`config.mk`:
```
export PLATFORM = asap7
export DESIGN_NAME = ps2_receiver_flat
export DESIGN_NICKNAME = d
export VERILOG_FILES = /design/src/rtl/ps2_pkg.sv /design/src/rtl/ps2_receiver_if.sv /design/src/rtl/ps2_rx_fifo.sv /design/src/rtl/ps2_receiver.sv /design/src/flat_wrapper.sv
export SDC_FILE = /design/constraint.sdc
export NUM_CORES = 1
export LEC_CHECK = 0
export ABC_AREA = 1
export BUFFER_PORTS_ARGS = -buffer_cell BUFx2_ASAP7_75t_R
export CORE_MARGIN = 1.2
export CORE_UTILIZATION = 48
export CORNER = WC
export DETAILED_ROUTE_END_ITERATION = 16
export PLACE_DENSITY = 0.68
export REMOVE_ABC_BUFFERS = 1
export SYNTH_ARGS = -nofsm -noshare
export SYNTH_HDL_FRONTEND = slang
export SYNTH_SLANG_ARGS = --single-unit
```
`constraint.sdc`:
```
# times in ps, capacitances in fF
create_clock -name clk -period 1335 [get_ports clk]
set_input_delay 66.75 -clock clk [delete_from_list [all_inputs] [get_ports clk]]
set_output_delay 66.75 -clock clk [all_outputs]
set_load 3 [all_outputs]
```
`src/rtl/ps2_pkg.sv`:
```
// Shared PS/2 receive definitions: FSM encodings, frame constants, scan codes.
package ps2_pkg;

    typedef enum logic [3:0] {
        ST_IDLE   = 4'b0001,
        ST_DATA   = 4'b0010,
        ST_PARITY = 4'b0100,
        ST_STOP   = 4'b1000
    } ps2_state_e;

    localparam logic START_BIT = 1'b0;
    localparam logic STOP_BIT  = 1'b1;

    localparam logic [7:0] PS2_BREAK_CODE = 8'hF0;
    localparam logic [7:0] PS2_SHIFT_CODE = 8'h12;
    localparam logic [7:0] PS2_CTRL_CODE  = 8'h14;

    function automatic logic odd_parity_ok(input logic [7:0] d, input logic p);
        return ^{d, p};
    endfunction

endpackage

```
`src/rtl/ps2_receiver_if.sv`:
```
// PS/2 receiver bundle: raw pins, byte stream to the decoder, status flags.
interface ps2_receiver_if;
    import ps2_pkg::*;

    logic       ps2_clk;
    logic       ps2_data;
    logic       rx_ready;
    logic       ovf_clr;
    logic [7:0] rx_data;
    logic       rx_valid;
    logic       parity_err;
    logic       frame_err;
    logic       overflow;
    logic       fifo_empty;

    modport master (
        input  ps2_clk, ps2_data, rx_ready, ovf_clr,
        output rx_data, rx_valid, parity_err, frame_err, overflow, fifo_empty
    );

    modport slave (
        output ps2_clk, ps2_data, rx_ready, ovf_clr,
        input  rx_data, rx_valid, parity_err, frame_err, overflow, fifo_empty
    );

endinterface

```
`src/rtl/ps2_rx_fifo.sv`:
```
// Byte FIFO with wrap-bit pointers; a push while full is accepted only alongside a pop.
module ps2_rx_fifo
    import ps2_pkg::*;
#(
    parameter int FIFO_DEPTH = 8
) (
    input  logic       clk,
    input  logic       rst,
    input  logic       push,
    input  logic [7:0] din,
    output logic       full,
    input  logic       pop,
    output logic [7:0] dout,
    output logic       empty
);

    localparam int AW = $clog2(FIFO_DEPTH);
    localparam logic [AW:0] PTR_ONE = (AW+1)'(1);

    logic [AW:0] r_wptr;
    logic [AW:0] r_rptr;
    logic [7:0]  r_mem [FIFO_DEPTH];
    logic        w_we;
    logic        w_re;

    assign empty = (r_wptr == r_rptr);
    assign full  = (r_wptr[AW] != r_rptr[AW]) &&
                   (r_wptr[AW-1:0] == r_rptr[AW-1:0]);
    assign w_re  = pop & ~empty;
    assign w_we  = push & (~full | w_re);
    assign dout  = r_mem[r_rptr[AW-1:0]];

    always_ff @(posedge clk or negedge rst) begin
        if (!rst) begin
            r_wptr <= '0;
            r_rptr <= '0;
        end else begin
            if (w_we) r_wptr <= r_wptr + PTR_ONE;
            if (w_re) r_rptr <= r_rptr + PTR_ONE;
        end
    end

    always_ff @(posedge clk) begin
        if (w_we) r_mem[r_wptr[AW-1:0]] <= din;
    end

endmodule

```
`src/rtl/ps2_receiver.sv`:
```
// PS/2 frame deserializer feeding a byte FIFO toward the keyboard decoder.
// Optional PS2_RX_GLITCH_FILTER_EN adds a 4-sample stability filter on ps2_clk.
module ps2_receiver
    import ps2_pkg::*;
#(
    parameter int FIFO_DEPTH     = 8,
    parameter int TIMEOUT_CYCLES = 50000
) (
    input  logic clk,
    input  logic rst,
    ps2_receiver_if.master bus
);

    localparam int WW = $clog2(TIMEOUT_CYCLES);
    localparam logic [WW-1:0] WD_LAST = WW'(TIMEOUT_CYCLES - 1);

    logic r_clk_s1, r_clk_s2, r_dat_s1, r_dat_s2, r_clk_prev;
    logic w_clk_lvl, w_fall, w_bit;

    always_ff @(posedge clk or negedge rst) begin
        if (!rst) begin
            r_clk_s1   <= 1'b1;
            r_clk_s2   <= 1'b1;
            r_dat_s1   <= 1'b1;
            r_dat_s2   <= 1'b1;
            r_clk_prev <= 1'b1;
        end else begin
            r_clk_s1   <= bus.ps2_clk;
            r_clk_s2   <= r_clk_s1;
            r_dat_s1   <= bus.ps2_data;
            r_dat_s2   <= r_dat_s1;
            r_clk_prev <= w_clk_lvl;
        end
    end

`ifdef PS2_RX_GLITCH_FILTER_EN
    logic       r_clk_filt;
    logic [1:0] r_flt_cnt;

    always_ff @(posedge clk or negedge rst) begin
        if (!rst) begin
            r_clk_filt <= 1'b1;
            r_flt_cnt  <= '0;
        end else if (r_clk_s2 == r_clk_filt) begin
            r_flt_cnt <= '0;
        end else if (r_flt_cnt == 2'd3) begin
            r_clk_filt <= r_clk_s2;
            r_flt_cnt  <= '0;
        end else begin
            r_flt_cnt <= r_flt_cnt + 2'd1;
        end
    end

    assign w_clk_lvl = r_clk_filt;
`else
    assign w_clk_lvl = r_clk_s2;
`endif

    assign w_fall = r_clk_prev & ~w_clk_lvl;
    assign w_bit  = r_dat_s2;

    ps2_state_e    r_state, w_state_n;
    logic [2:0]    r_cnt;
    logic [7:0]    r_shift;
    logic          r_par;
    logic [WW-1:0] r_wdog;
    logic          w_timeout, w_push, w_perr, w_ferr;

    assign w_timeout = (r_state != ST_IDLE) && !w_fall && (r_wdog == WD_LAST);

    always_comb begin
        w_state_n = r_state;
        w_push    = 1'b0;
        w_perr    = 1'b0;
        w_ferr    = 1'b0;
        if (w_timeout) begin
            w_state_n = ST_IDLE;
            w_ferr    = 1'b1;
        end else if (w_fall) begin
            unique case (r_state)
                ST_IDLE:   if (w_bit == START_BIT) w_state_n = ST_DATA;
                ST_DATA:   if (r_cnt == 3'd7) w_state_n = ST_PARITY;
                ST_PARITY: w_state_n = ST_STOP;
                ST_STOP: begin
                    w_state_n = ST_IDLE;
                    if (w_bit != STOP_BIT)                w_ferr = 1'b1;
                    else if (odd_parity_ok(r_shift, r_par)) w_push = 1'b1;
                    else                                  w_perr = 1'b1;
                end
                default:   w_state_n = ST_IDLE;
            endcase
        end
    end

    logic r_perr, r_ferr, r_ovf, r_valid;
    logic [7:0] r_rx_data;
    logic w_full, w_empty, w_pop, w_drop;
    logic [7:0] w_dout;

    assign w_pop  = ~w_empty & bus.rx_ready;
    assign w_drop = w_push & w_full & ~w_pop;

    always_ff @(posedge clk or negedge rst) begin
        if (!rst) begin
            r_state   <= ST_IDLE;
            r_cnt     <= '0;
            r_shift   <= '0;
            r_par     <= 1'b0;
            r_wdog    <= '0;
            r_perr    <= 1'b0;
            r_ferr    <= 1'b0;
            r_ovf     <= 1'b0;
            r_valid   <= 1'b0;
            r_rx_data <= '0;
        end else begin
            r_state <= w_state_n;
            if (w_fall && r_state == ST_IDLE) r_cnt <= '0;
            if (w_fall && r_state == ST_DATA) begin
                r_shift <= {w_bit, r_shift[7:1]};
                r_cnt   <= r_cnt + 3'd1;
            end
            if (w_fall && r_state == ST_PARITY) r_par <= w_bit;
            // Watchdog only runs while a frame is in flight
            if (w_fall || w_timeout || r_state == ST_IDLE) r_wdog <= '0;
            else                                         r_wdog <= r_wdog + WW'(1);
            r_perr  <= w_perr;
            r_ferr  <= w_ferr;
            if (w_drop)           r_ovf <= 1'b1;
            else if (bus.ovf_clr) r_ovf <= 1'b0;
            r_valid <= w_pop;
            if (w_pop) r_rx_data <= w_dout;
        end
    end

    ps2_rx_fifo #(.FIFO_DEPTH(FIFO_DEPTH)) u_fifo (
        .clk   (clk),
        .rst   (rst),
        .push  (w_push),
        .din   (r_shift),
        .full  (w_full),
        .pop   (w_pop),
        .dout  (w_dout),
        .empty (w_empty)
    );

    assign bus.rx_data    = r_rx_data;
    assign bus.rx_valid   = r_valid;
    assign bus.parity_err = r_perr;
    assign bus.frame_err  = r_ferr;
    assign bus.overflow   = r_ovf;
    assign bus.fifo_empty = w_empty;

endmodule

```
`src/flat_wrapper.sv`:
```
// flat-port wrapper written by rule: the top's interface ports become plain ports
module ps2_receiver_flat import ps2_pkg::*;
#(
    parameter int FIFO_DEPTH     = 8,
    parameter int TIMEOUT_CYCLES = 50000
)
  (clk, rst, bus_ps2_clk, bus_ps2_data, bus_rx_ready, bus_ovf_clr, bus_rx_data, bus_rx_valid, bus_parity_err, bus_frame_err, bus_overflow, bus_fifo_empty);
  ps2_receiver_if bus_i ();
  input  logic clk;
  input  logic rst;
  input wire logic [$bits(bus_i.ps2_clk)-1:0] bus_ps2_clk;
  input wire logic [$bits(bus_i.ps2_data)-1:0] bus_ps2_data;
  input wire logic [$bits(bus_i.rx_ready)-1:0] bus_rx_ready;
  input wire logic [$bits(bus_i.ovf_clr)-1:0] bus_ovf_clr;
  output wire logic [$bits(bus_i.rx_data)-1:0] bus_rx_data;
  output wire logic [$bits(bus_i.rx_valid)-1:0] bus_rx_valid;
  output wire logic [$bits(bus_i.parity_err)-1:0] bus_parity_err;
  output wire logic [$bits(bus_i.frame_err)-1:0] bus_frame_err;
  output wire logic [$bits(bus_i.overflow)-1:0] bus_overflow;
  output wire logic [$bits(bus_i.fifo_empty)-1:0] bus_fifo_empty;
  assign bus_i.ps2_clk = bus_ps2_clk;
  assign bus_i.ps2_data = bus_ps2_data;
  assign bus_i.rx_ready = bus_rx_ready;
  assign bus_i.ovf_clr = bus_ovf_clr;
  assign bus_rx_data = bus_i.rx_data;
  assign bus_rx_valid = bus_i.rx_valid;
  assign bus_parity_err = bus_i.parity_err;
  assign bus_frame_err = bus_i.frame_err;
  assign bus_overflow = bus_i.overflow;
  assign bus_fifo_empty = bus_i.fifo_empty;
  ps2_receiver #(.FIFO_DEPTH(FIFO_DEPTH), .TIMEOUT_CYCLES(TIMEOUT_CYCLES)) u_core (.clk(clk), .rst(rst), .bus(bus_i));
endmodule
```
==> impl_metrics.env, run 1 <==
export IMPL_die_w_um=17.0
export IMPL_die_h_um=17.0
export IMPL_synth_most_common_cell="INVx1"
export IMPL_cts_buffers_inserted=17
export IMPL_reg2reg_depth=8
export IMPL_synth_compound_area_frac=0.186
export IMPL_cts_htree_levels=4
export IMPL_rows=53
export IMPL_wl_m2_um=688
export IMPL_wl_m4_um=108
export IMPL_r2r_slack_ps=571
export IMPL_regToRegStartpoint="u_core.u_fifo.r_rptr[1]$_DFFE_PN0P_"
export IMPL_placedCellCount=886
export IMPL_ant_nets=0
export IMPL_slew_violations=0
export IMPL_netSwitchingPower_uw=117
export IMPL_clk_latency_ps=124
export IMPL_synth_xor_area_frac=0.0328
export IMPL_clkPwrFrac=0.285
export IMPL_synth_top_area_share=0.212
export IMPL_cts_tree="done"
export IMPL_ir_drop_mv=0.935
export IMPL_gp_congestion=0.545
export IMPL_path_max_fanout=22
export IMPL_min_from="bus_ps2_data"
export IMPL_ys_seq_area_frac=0.396
export IMPL_pwr_share_seq=0.343
export IMPL_max_cap_violations=0
export IMPL_endpoint="u_core.u_fifo.r_mem[3][3]$_DFFE_PP_"
export IMPL_finalPower_uw=305
export IMPL_grt_max_degree=34
export IMPL_start_util=0.492
export IMPL_cts_buffer_depth=2
export IMPL_setup_violations=0
export IMPL_placed_cell_area_sq_um=105
export IMPL_finalSetupTns_ps=0
export IMPL_hold_viol_final=0
export IMPL_syn2layout_area_growth_pct=9.15
export IMPL_finalInstanceArea_sq_um=111
export IMPL_critPathKind="reg2reg"
export IMPL_synth_comb_area_leader="simple AND/OR/NAND/NOR gates"
export IMPL_synthArstFlopShare=0.471
export IMPL_num_antenna_cells=0
export IMPL_outcome="finished, final reports clean"
export IMPL_drc_errors=0
export IMPL_p_leak_uw=1.13
export IMPL_avgRoutedWirePerCell_um=1.92
export IMPL_yosysTopAreaCell="DFFASRHQNx1"
export IMPL_cp_startpoint="u_core.u_fifo.r_rptr[1]$_DFFE_PN0P_"
export IMPL_ios=19
export IMPL_ys_warn_count=1
export IMPL_switching_share=0.385
export IMPL_p_int_uw=187
export IMPL_core_area_sq_um=207
export IMPL_finalCritPeriodShare=0.573
export IMPL_drt_first_pass_iters=2
export IMPL_worst_slew_pin_slew_ps=263
export IMPL_final_setup_skew_ps=7.86
export IMPL_pwr_density_cell_nw_per_um2=2750
export IMPL_clk_pin_slew_worst_paths_ps=22
export IMPL_post_route_min_period_ps=764
export IMPL_yosysUniqueCellTypes=38
export IMPL_cts_sinks=121
export IMPL_drt_iter0_markers=156
export IMPL_grt_pass1_vias=6061
export IMPL_routed_wl_mm=1.79
export IMPL_synthCells=733
export IMPL_synth_area_leaders="DFFASRHQNx1 21%, DFFHQNx1 18%, NAND3x1 8.8%"
export IMPL_grt_first_pass_wirelength_mm=2.92
export IMPL_layout_nets=816
export IMPL_drive_above_1_share=0.200
export IMPL_critPathArrivalTime_ps=862
export IMPL_hold_path_class="in2reg"
export IMPL_wl_m3_um=972
export IMPL_numPortBuffers=18
export IMPL_root_buffer="BUFx4"
export IMPL_dp_final_hpwl_mm=1.20
export IMPL_synth_main_ff_cell="DFFHQNx1"
export IMPL_grt_use_total=0.0793
export IMPL_slew_headroom=0.179
export IMPL_rsz0062_at_grt="no"
export IMPL_overflow=0
export IMPL_avgSynthCellArea_sq_um=0.139
export IMPL_cts_resized=0
export IMPL_vias=6204
export IMPL_cp_required_ps=1433
export IMPL_fmaxAchievable_ghz=1.31
export IMPL_start_kind="flip-flop"
export IMPL_ys_ff_latch=121
export IMPL_r2r_end="u_core.u_fifo.r_mem[3][3]$_DFFE_PP_"
export IMPL_finalNonFillerCells=929
export IMPL_n_fill_cell=1013
export IMPL_netlist_area_sq_um=102
export IMPL_critPathCaptureType="flip-flop"
export IMPL_synthSimpleGateAreaFrac=0.288
export IMPL_synth_common_cells="121 x INVx1, 69 x OAI21x1, 64 x DFFHQNx1"
export IMPL_die_area_sq_um=288
export IMPL_vias_per_cell=6.68
export IMPL_synthAdderAreaFrac=0
export IMPL_p_comb_frac=0.372
==> per-stage QoR <==
step	worst slack [ps]	hold WS, ps	util
finish	571	21.9	0.537
global route	546	16.2	0.537
CTS	573	19.2	0.537
detailed placement	578	68.9	0.509
global placement	587	67.4	0.509
floorplan	650	23.9	-
==> power groups by stage <==
stage	clock network, uW	logic, uW	registers (uW)
2_1_floorplan	0	92.5	106
3_3_place_gp	0	112	107
3_5_place_dp	0	113	107
4_1_cts	87.5	114	105
5_1_grt	90.8	119	105
6_report	86.9	114	105
==> timing repair <==
item	4_1_cts	5_1_grt
setup buffers	0	0
hold endpoints to repair	34	0
hold buffers	11	0
==> sequential cells by signal, indices dropped and copies added (netlist names), 3 cells and up <==
register              flops
u_core.u_fifo.r_wptr      4
u_core.bus.rx_data        8
u_core.r_cnt              3
u_core.u_fifo.r_rptr      4
u_core.r_wdog            16
u_core.u_fifo.r_mem      64
u_core.r_state            4
u_core.r_shift            8
==> layout make-up <==
type	count	area, sq um	area share
flip-flops and latches	121	40.3	0.362
multi-input cells	441	51.5	0.464
inverters	130	5.82	0.0523
well taps	106	3.09	0.0278
tie cells	57	2.49	0.0224
clock buffers	25	4.33	0.0390
repair buffers	42	3.08	0.0277
clock inverters	7	0.510	0.00459
==> cell usage in the layout, fill, tap and decap left out, drive strengths merged, types with 43 or more instances in the layout <==
cell type	n
AO21	55
BUF	67
DFFASRHQN	57
DFFHQN	64
INV	137
NAND2	83
NAND3	60
NOR2	43
OAI21	69
TIEHI	57
==> per-layer routing <==
layer  share of wire  GRT usage  vias to the layer above
M3              0.54      0.177                      225
M1                 -          -                     2457
M5            0.0090     0.0124                        0
M2              0.39      0.172                     3491
M4             0.061     0.0212                       31
M6                 0          0                        0
M7                 0          0                        -
==> cells by family after synthesis <==
logic type,Yosys count
buffers and inverters,170
other,1
AOI/OAI and AO/OA,170
and+or+nand+nor,251
xor gates and xnor gates,20
DFF,121
==> worst min-delay path by stage <==
stage	slack, ps	end	cells past startpoint
after floorplan	24	u_core.r_clk_prev$_DFF_PN1_	0
after global placement	67	u_core.r_clk_s2$_DFF_PN1_	1
after detailed placement	69	u_core.r_clk_s2$_DFF_PN1_	1
after CTS	19	u_core.r_dat_s1$_DFF_PN1_	4
after global routing	16	u_core.r_dat_s1$_DFF_PN1_	4
final	22	u_core.r_dat_s1$_DFF_PN1_	4
==> worst max-delay path, cell delays in order, from the launching register on <==
cell and delay [ps]:
DFFASRHQNx1 180, XNOR2x1 62, AND3x2 46, AOI21x1 58, OAI21x1 67, NOR2x2 115
BUFx2 138, NAND3x1 43, NAND2x2 23
No activity file was read; power rests on OpenSTA's default activity.
==> run 2: changes to the inputs <==
PLACE_DENSITY = 0.71   (was 0.68)
clock period = 630 ps   (was 1335 ps; I/O delays follow)
==> run 2 against run 1 <==
Die area did not move. First-iteration DRC count fell by 20%. Non-clock buffer count rose by 19. Sequential share of layout area fell by 0.72 points. Count of clock-buffer cells in the layout rose by 2. Cell area rose by 2.0%. Critical path depth rose by 1. Largest cell class unchanged. Clock skew rose by 1.3 ps. Final cell count rose by 2.0%.
==> impl_metrics.env, run 2 (synthesis results as in run 1) <==
export IMPL_cts_hold_buffers=17
export IMPL_die_h_um=17.0
export IMPL_numPortBuffers=18
export IMPL_avgRoutedWirePerCell_um=1.91
export IMPL_slew_violations=0
export IMPL_drt_first_pass_iters=4
export IMPL_n_fill_cell=1073
export IMPL_whs_ps=8.33
export IMPL_cp_required_ps=716
export IMPL_path_max_fanout=10
export IMPL_max_stage_delay_ps=115
export IMPL_drive_above_1_share=0.217
export IMPL_fmaxAchievable_ghz=1.76
export IMPL_num_antenna_cells=0
export IMPL_vias_per_cell=6.69
export IMPL_grt_use_total=0.0805
export IMPL_pwr_density_cell_nw_per_um2=5890
export IMPL_cts_buffers_inserted=17
export IMPL_finalCritPeriodShare=0.900
export IMPL_core_area_sq_um=207
export IMPL_start_util=0.492
export IMPL_cts_sinks=121
export IMPL_layout_nets=835
export IMPL_worst_slew_pin_slew_ps=262
export IMPL_root_buffer="BUFx4"
export IMPL_cts_tree="done"
export IMPL_p_int_uw=417
export IMPL_drc_errors=0
export IMPL_ff_latch_area_sq_um=40.3
export IMPL_ir_drop_mv=1.91
export IMPL_clkPwrFrac=0.305
export IMPL_cts_resized=0
export IMPL_grt_max_degree=34
export IMPL_pwr_share_seq=0.318
export IMPL_grt_pass1_vias=6044
export IMPL_routed_wl_mm=1.81
export IMPL_cts_buffer_depth=2
export IMPL_critPathSlowestCell="DFFASRHQNx1"
export IMPL_vias=6342
export IMPL_cts_htree_levels=4
export IMPL_overflow=0
export IMPL_switching_share=0.374
export IMPL_hold_viol_final=0
export IMPL_start_kind="flip-flop"
export IMPL_finalInstanceArea_sq_um=113
export IMPL_layout_commonest_cell="INVx1"
export IMPL_critPathArrivalTime_ps=653
export IMPL_die_area_sq_um=288
export IMPL_critPathKind="reg2reg"
export IMPL_critPathTopFamily="XOR/XNOR gates"
export IMPL_multiInputGateArea_sq_um=51.5
export IMPL_drt_iter0_markers=125
export IMPL_largest_register_ffs=64
export IMPL_max_cap_violations=0
export IMPL_grt_first_pass_wirelength_mm=2.96
export IMPL_r2r_slack_ps=63
export IMPL_setup_violations=0
export IMPL_outcome="finished, final reports clean"
export IMPL_p_leak_uw=1.19
export IMPL_ios=19
export IMPL_clk_pin_slew_worst_paths_ps=22
export IMPL_clk_latency_ps=124
export IMPL_die_w_um=17.0
export IMPL_crit_buf_inv=1
export IMPL_slew_headroom=0.181
export IMPL_crit_chain="XOR2x1 > XOR2x2 > NAND2x1 > AOI21x1 > OAI21x1 > NOR2x2 > BUFx5 > NAND2x1 > AOI21x1"
export IMPL_p_comb_frac=0.377
export IMPL_ant_nets=0
export IMPL_rows=53
export IMPL_netSwitchingPower_uw=250
export IMPL_cts_setup_buffers=0
export IMPL_rsz0062_at_grt="no"
export IMPL_gp_congestion=0.528
export IMPL_final_setup_skew_ps=9.17
export IMPL_final_cell_mix="122 x INVx1, 69 x OAI21x1, 64 x DFFHQNx1, 57 x DFFASRHQNx1, 57 x TIEHIx1"
export IMPL_syn2layout_area_growth_pct=11.4
export IMPL_hold_path_class="in2async"
export IMPL_post_route_min_period_ps=567
export IMPL_critPathCaptureType="flip-flop"
export IMPL_placed_cell_area_sq_um=107
export IMPL_dp_final_hpwl_mm=1.22
## run 2: power groups by stage
stage          sequential [uW]  combinational, uW  clock [uW]
4_1_cts                    213                253         205
3_5_place_dp               217                251           0
5_1_grt                    214                264         212
2_1_floorplan              225                195           0
6_report                   212                252         204
3_3_place_gp               217                250           0
## run 2: tightest hold or removal path, delay by kind of cell
| family | cells | cell delay [ps] |
|---|---|---|
| buffers and inverters | 4 | 144 |
## run 2: area by class of cell
type,instances,share of cell area
clock inverter,5,0.00296
inverter,130,0.0513
sequential,121,0.355
clock buffer,27,0.0447
multi-input combinational,441,0.455
tie,57,0.0220
timing repair buffer,61,0.0420
tap,106,0.0273
## run 2: per-layer routing
| layer | wire, um | part of all wire | track usage |
|---|---|---|---|
| M7 | 0 | 0 | 0 |
| M6 | 0 | 0 | 0 |
| M5 | 19 | 0.010 | 0.0127 |
| M4 | 124 | 0.068 | 0.0206 |
| M3 | 986 | 0.54 | 0.177 |
| M2 | 680 | 0.38 | 0.179 |
## run 2: final timing paths
path	startpoint	end	cells past startpoint
worst max-delay path	u_core.r_shift[2]$_DFFE_PN0P_	u_core.u_fifo.r_wptr[2]$_DFFE_PN0P_	9
worst min-delay path	rst	u_core.r_par$_DFFE_PN0P_	4
worst max register to register	u_core.r_shift[2]$_DFFE_PN0P_	u_core.u_fifo.r_wptr[2]$_DFFE_PN0P_	9
worst min register to register	u_core.r_clk_s1$_DFF_PN1_	u_core.r_clk_s2$_DFF_PN1_	1
max in group asynchronous	rst	u_core.r_dat_s2$_DFF_PN1_	4
min in group clk	bus_ps2_data	u_core.r_dat_s1$_DFF_PN1_	5
## run 2: stage by stage
stage	setup TNS [ps]	util	power, uW	worst slack, ps	instances
floorplan	-1276	-	420	-55.2	749
global placement	0	0.515	467	75.1	899
detailed placement	0	0.515	468	67.8	899
CTS	0	0.548	670	62.3	948
global route	0	0.548	690	46.5	948
finish	0	0.548	668	62.7	948
==> run 3: changes to the inputs <==
CTS_CLUSTER_SIZE = 24   (was unset)
GPL_TIMING_DRIVEN = 0   (was unset)
==> run 3 against run 2 <==
Sequential power up 2%. Die area unchanged. Critical path depth down 1. Sequential share of layout area down 0.71 points. Worst setup slack worse by 25 ps. Register-to-register slack worse by 25 ps. Clock power up 12%. Largest cell class unchanged. Largest power group unchanged. Highest routed layer unchanged.
==> impl_metrics.env, run 3 (synthesis results as in run 1) <==
export IMPL_multiInputGateArea_sq_um=51.6
export IMPL_vias_per_cell=6.66
export IMPL_num_antenna_cells=0
export IMPL_core_area_sq_um=207
export IMPL_post_route_min_period_ps=592
export IMPL_numPortBuffers=18
export IMPL_overflow=0
export IMPL_grt_max_degree=34
export IMPL_cp_required_ps=727
export IMPL_cts_htree_levels=4
export IMPL_placed_cell_area_sq_um=107
export IMPL_switching_share=0.365
export IMPL_n_fill_cell=994
export IMPL_ir_drop_mv=2.45
export IMPL_r2r_end="u_core.u_fifo.r_mem[6][5]$_DFFE_PP_"
export IMPL_timing_final_ws_setup_ps=37.6
export IMPL_max_stage_delay_ps=139
export IMPL_max_cap_violations=0
export IMPL_gp_congestion=0.535
export IMPL_finalCritPeriodShare=0.940
export IMPL_setup_violations=0
export IMPL_fmaxAchievable_ghz=1.69
export IMPL_rows=53
export IMPL_start_kind="flip-flop"
export IMPL_path_max_fanout=14
export IMPL_crit_buf_inv=1
export IMPL_start_util=0.492
export IMPL_p_leak_uw=1.28
export IMPL_die_w_um=17.0
export IMPL_pwr_share_seq=0.307
export IMPL_layout_commonest_cell="INVx1"
export IMPL_clk_latency_ps=123
export IMPL_critPathArrivalTime_ps=690
export IMPL_critPathTopFamily="simple AND/OR/NAND/NOR gates"
export IMPL_clkPwrFrac=0.323
export IMPL_drc_errors=0
export IMPL_largest_register_ffs=64
export IMPL_die_area_sq_um=288
export IMPL_hold_viol_final=0
export IMPL_die_h_um=17.0
export IMPL_cp_startpoint="u_core.u_fifo.r_wptr[2]$_DFFE_PN0P_"
export IMPL_critPathCaptureType="flip-flop"
export IMPL_drt_iter0_markers=104
export IMPL_worst_slew_pin_slew_ps=294
export IMPL_final_setup_skew_ps=7.90
export IMPL_dp_final_hpwl_mm=1.17
export IMPL_routed_wl_mm=1.79
export IMPL_critPathSlowestCell="NAND2x1"
export IMPL_grt_use_m3=0.169
export IMPL_crit_chain="XNOR2x1 > AND3x2 > AOI21x1 > INVx2 > AOI21x1 > NAND2x1 > OAI21x1 > NAND2x1"
export IMPL_drive_above_1_share=0.218
export IMPL_clk_pin_slew_worst_paths_ps=21
export IMPL_layout_nets=833
export IMPL_reg2reg_depth=8
export IMPL_grt_busiest_layer="M2"
export IMPL_p_int_uw=446
export IMPL_grt_use_total=0.0785
export IMPL_outcome="finished, final reports clean"
export IMPL_avgRoutedWirePerCell_um=1.89
export IMPL_drt_first_pass_iters=4
export IMPL_ff_latch_area_sq_um=40.3
export IMPL_p_comb_frac=0.370
export IMPL_ios=19
export IMPL_slew_violations=0
export IMPL_grt_pass1_vias=5900
export IMPL_cts_buffers_inserted=17
export IMPL_cts_sinks=121
export IMPL_endpoint="u_core.u_fifo.r_mem[6][5]$_DFFE_PP_"
export IMPL_m4_usage=0.0215
export IMPL_r2r_slack_ps=38
export IMPL_slew_headroom=0.0803
export IMPL_final_cell_mix="120 x INVx1, 69 x OAI21x1, 64 x DFFHQNx1, 57 x DFFASRHQNx1, 57 x TIEHIx1"
export IMPL_syn2layout_area_growth_pct=13.6
export IMPL_critPathKind="reg2reg"
export IMPL_netSwitchingPower_uw=257
export IMPL_use_m2=0.176
export IMPL_path_depth=8
export IMPL_pwr_density_cell_nw_per_um2=6080
export IMPL_pre_cts_ws_ps=-58.1
export IMPL_ant_nets=0
export IMPL_vias=6302
export IMPL_finalInstanceArea_sq_um=116
export IMPL_root_buffer="BUFx4"
export IMPL_grt_first_pass_wirelength_mm=2.88
export IMPL_regToRegStartpoint="u_core.u_fifo.r_wptr[2]$_DFFE_PN0P_"
export IMPL_cts_buffer_depth=2
export IMPL_rsz0062_at_grt="no"
export IMPL_cts_tree="done"
export IMPL_hold_path_class="in2async"
## run 3: changes by cell type in the layout (fill, tap and decap cells not counted), sizes merged
cell,change
BUF,-4
INV,+1
NAND2,+1
## run 3: layout make-up
type / count / area share
Tie cell: 57 / 0.0215
Clock buffer: 26 / 0.0491
Timing Repair Buffer: 58 / 0.0538
Tap cell: 106 / 0.0267
Clock inverter: 6 / 0.00403
Multi-Input combinational cell: 442 / 0.446
Sequential cell: 121 / 0.348
Inverter: 130 / 0.0504
## run 3: routing by layer
| layer | routed length (um) | vias up |
|---|---|---|
| M7 | 0 | - |
| M6 | 0 | 0 |
| M5 | 20 | 0 |
| M4 | 115 | 31 |
| M3 | 958 | 223 |
| M2 | 697 | 3552 |
| M1 | - | 2496 |
## run 3: repair_timing
action	CTS	global route
setup buffers	3	7
endpoints found under the hold margin	36	0
hold buffers	16	0
setup endpoints to repair	50	26
resized for setup	1	0
cloned	0	1
## run 3: metrics by stage
stage	hold WS [ps]	power, uW	TNS, ps	utilization	std cells
after floorplan	-11.3	420	-1276	-	749
after global placement	38.3	461	-8411	0.505	873
after detailed placement	38.5	470	-1531	0.519	887
after CTS	2.06	701	0	0.556	938
after global routing	1.30	726	0	0.559	946
final	1.28	704	0	0.559	946
## run 3: worst register-to-register path: stages (launching register included)
cell and delay [ps]:
DFFASRHQNx1 132, XNOR2x1 55, AND3x2 60, AOI21x1 47
INVx2 22, AOI21x1 38, NAND2x1 140, OAI21x1 44
NAND2x1 30
## run 3: how the worst min path moves through the flow
stage | from | to | slack [ps] | cells after the start
floorplan | rst | u_core.r_clk_prev$_DFF_PN1_ | -11 | 0
global placement | bus_ps2_data | u_core.r_dat_s1$_DFF_PN1_ | 38 | 1
detailed placement | bus_ps2_data | u_core.r_dat_s1$_DFF_PN1_ | 38 | 1
global route | rst | u_core.u_fifo.r_wptr[2]$_DFFE_PN0P_ | 1 | 5
CTS | rst | u_core.u_fifo.r_wptr[1]$_DFFE_PN0P_ | 2 | 5
finish | rst | u_core.u_fifo.r_wptr[2]$_DFFE_PN0P_ | 1 | 5
## run 3: power groups by stage
stage                     logic (uW)  clock network, uW  registers, uW
after global placement           229                  0            232
after global routing             273                235            218
after detailed placement         238                  0            232
after CTS                        253                229            220
final                            260                228            216
after floorplan                  195                  0            225
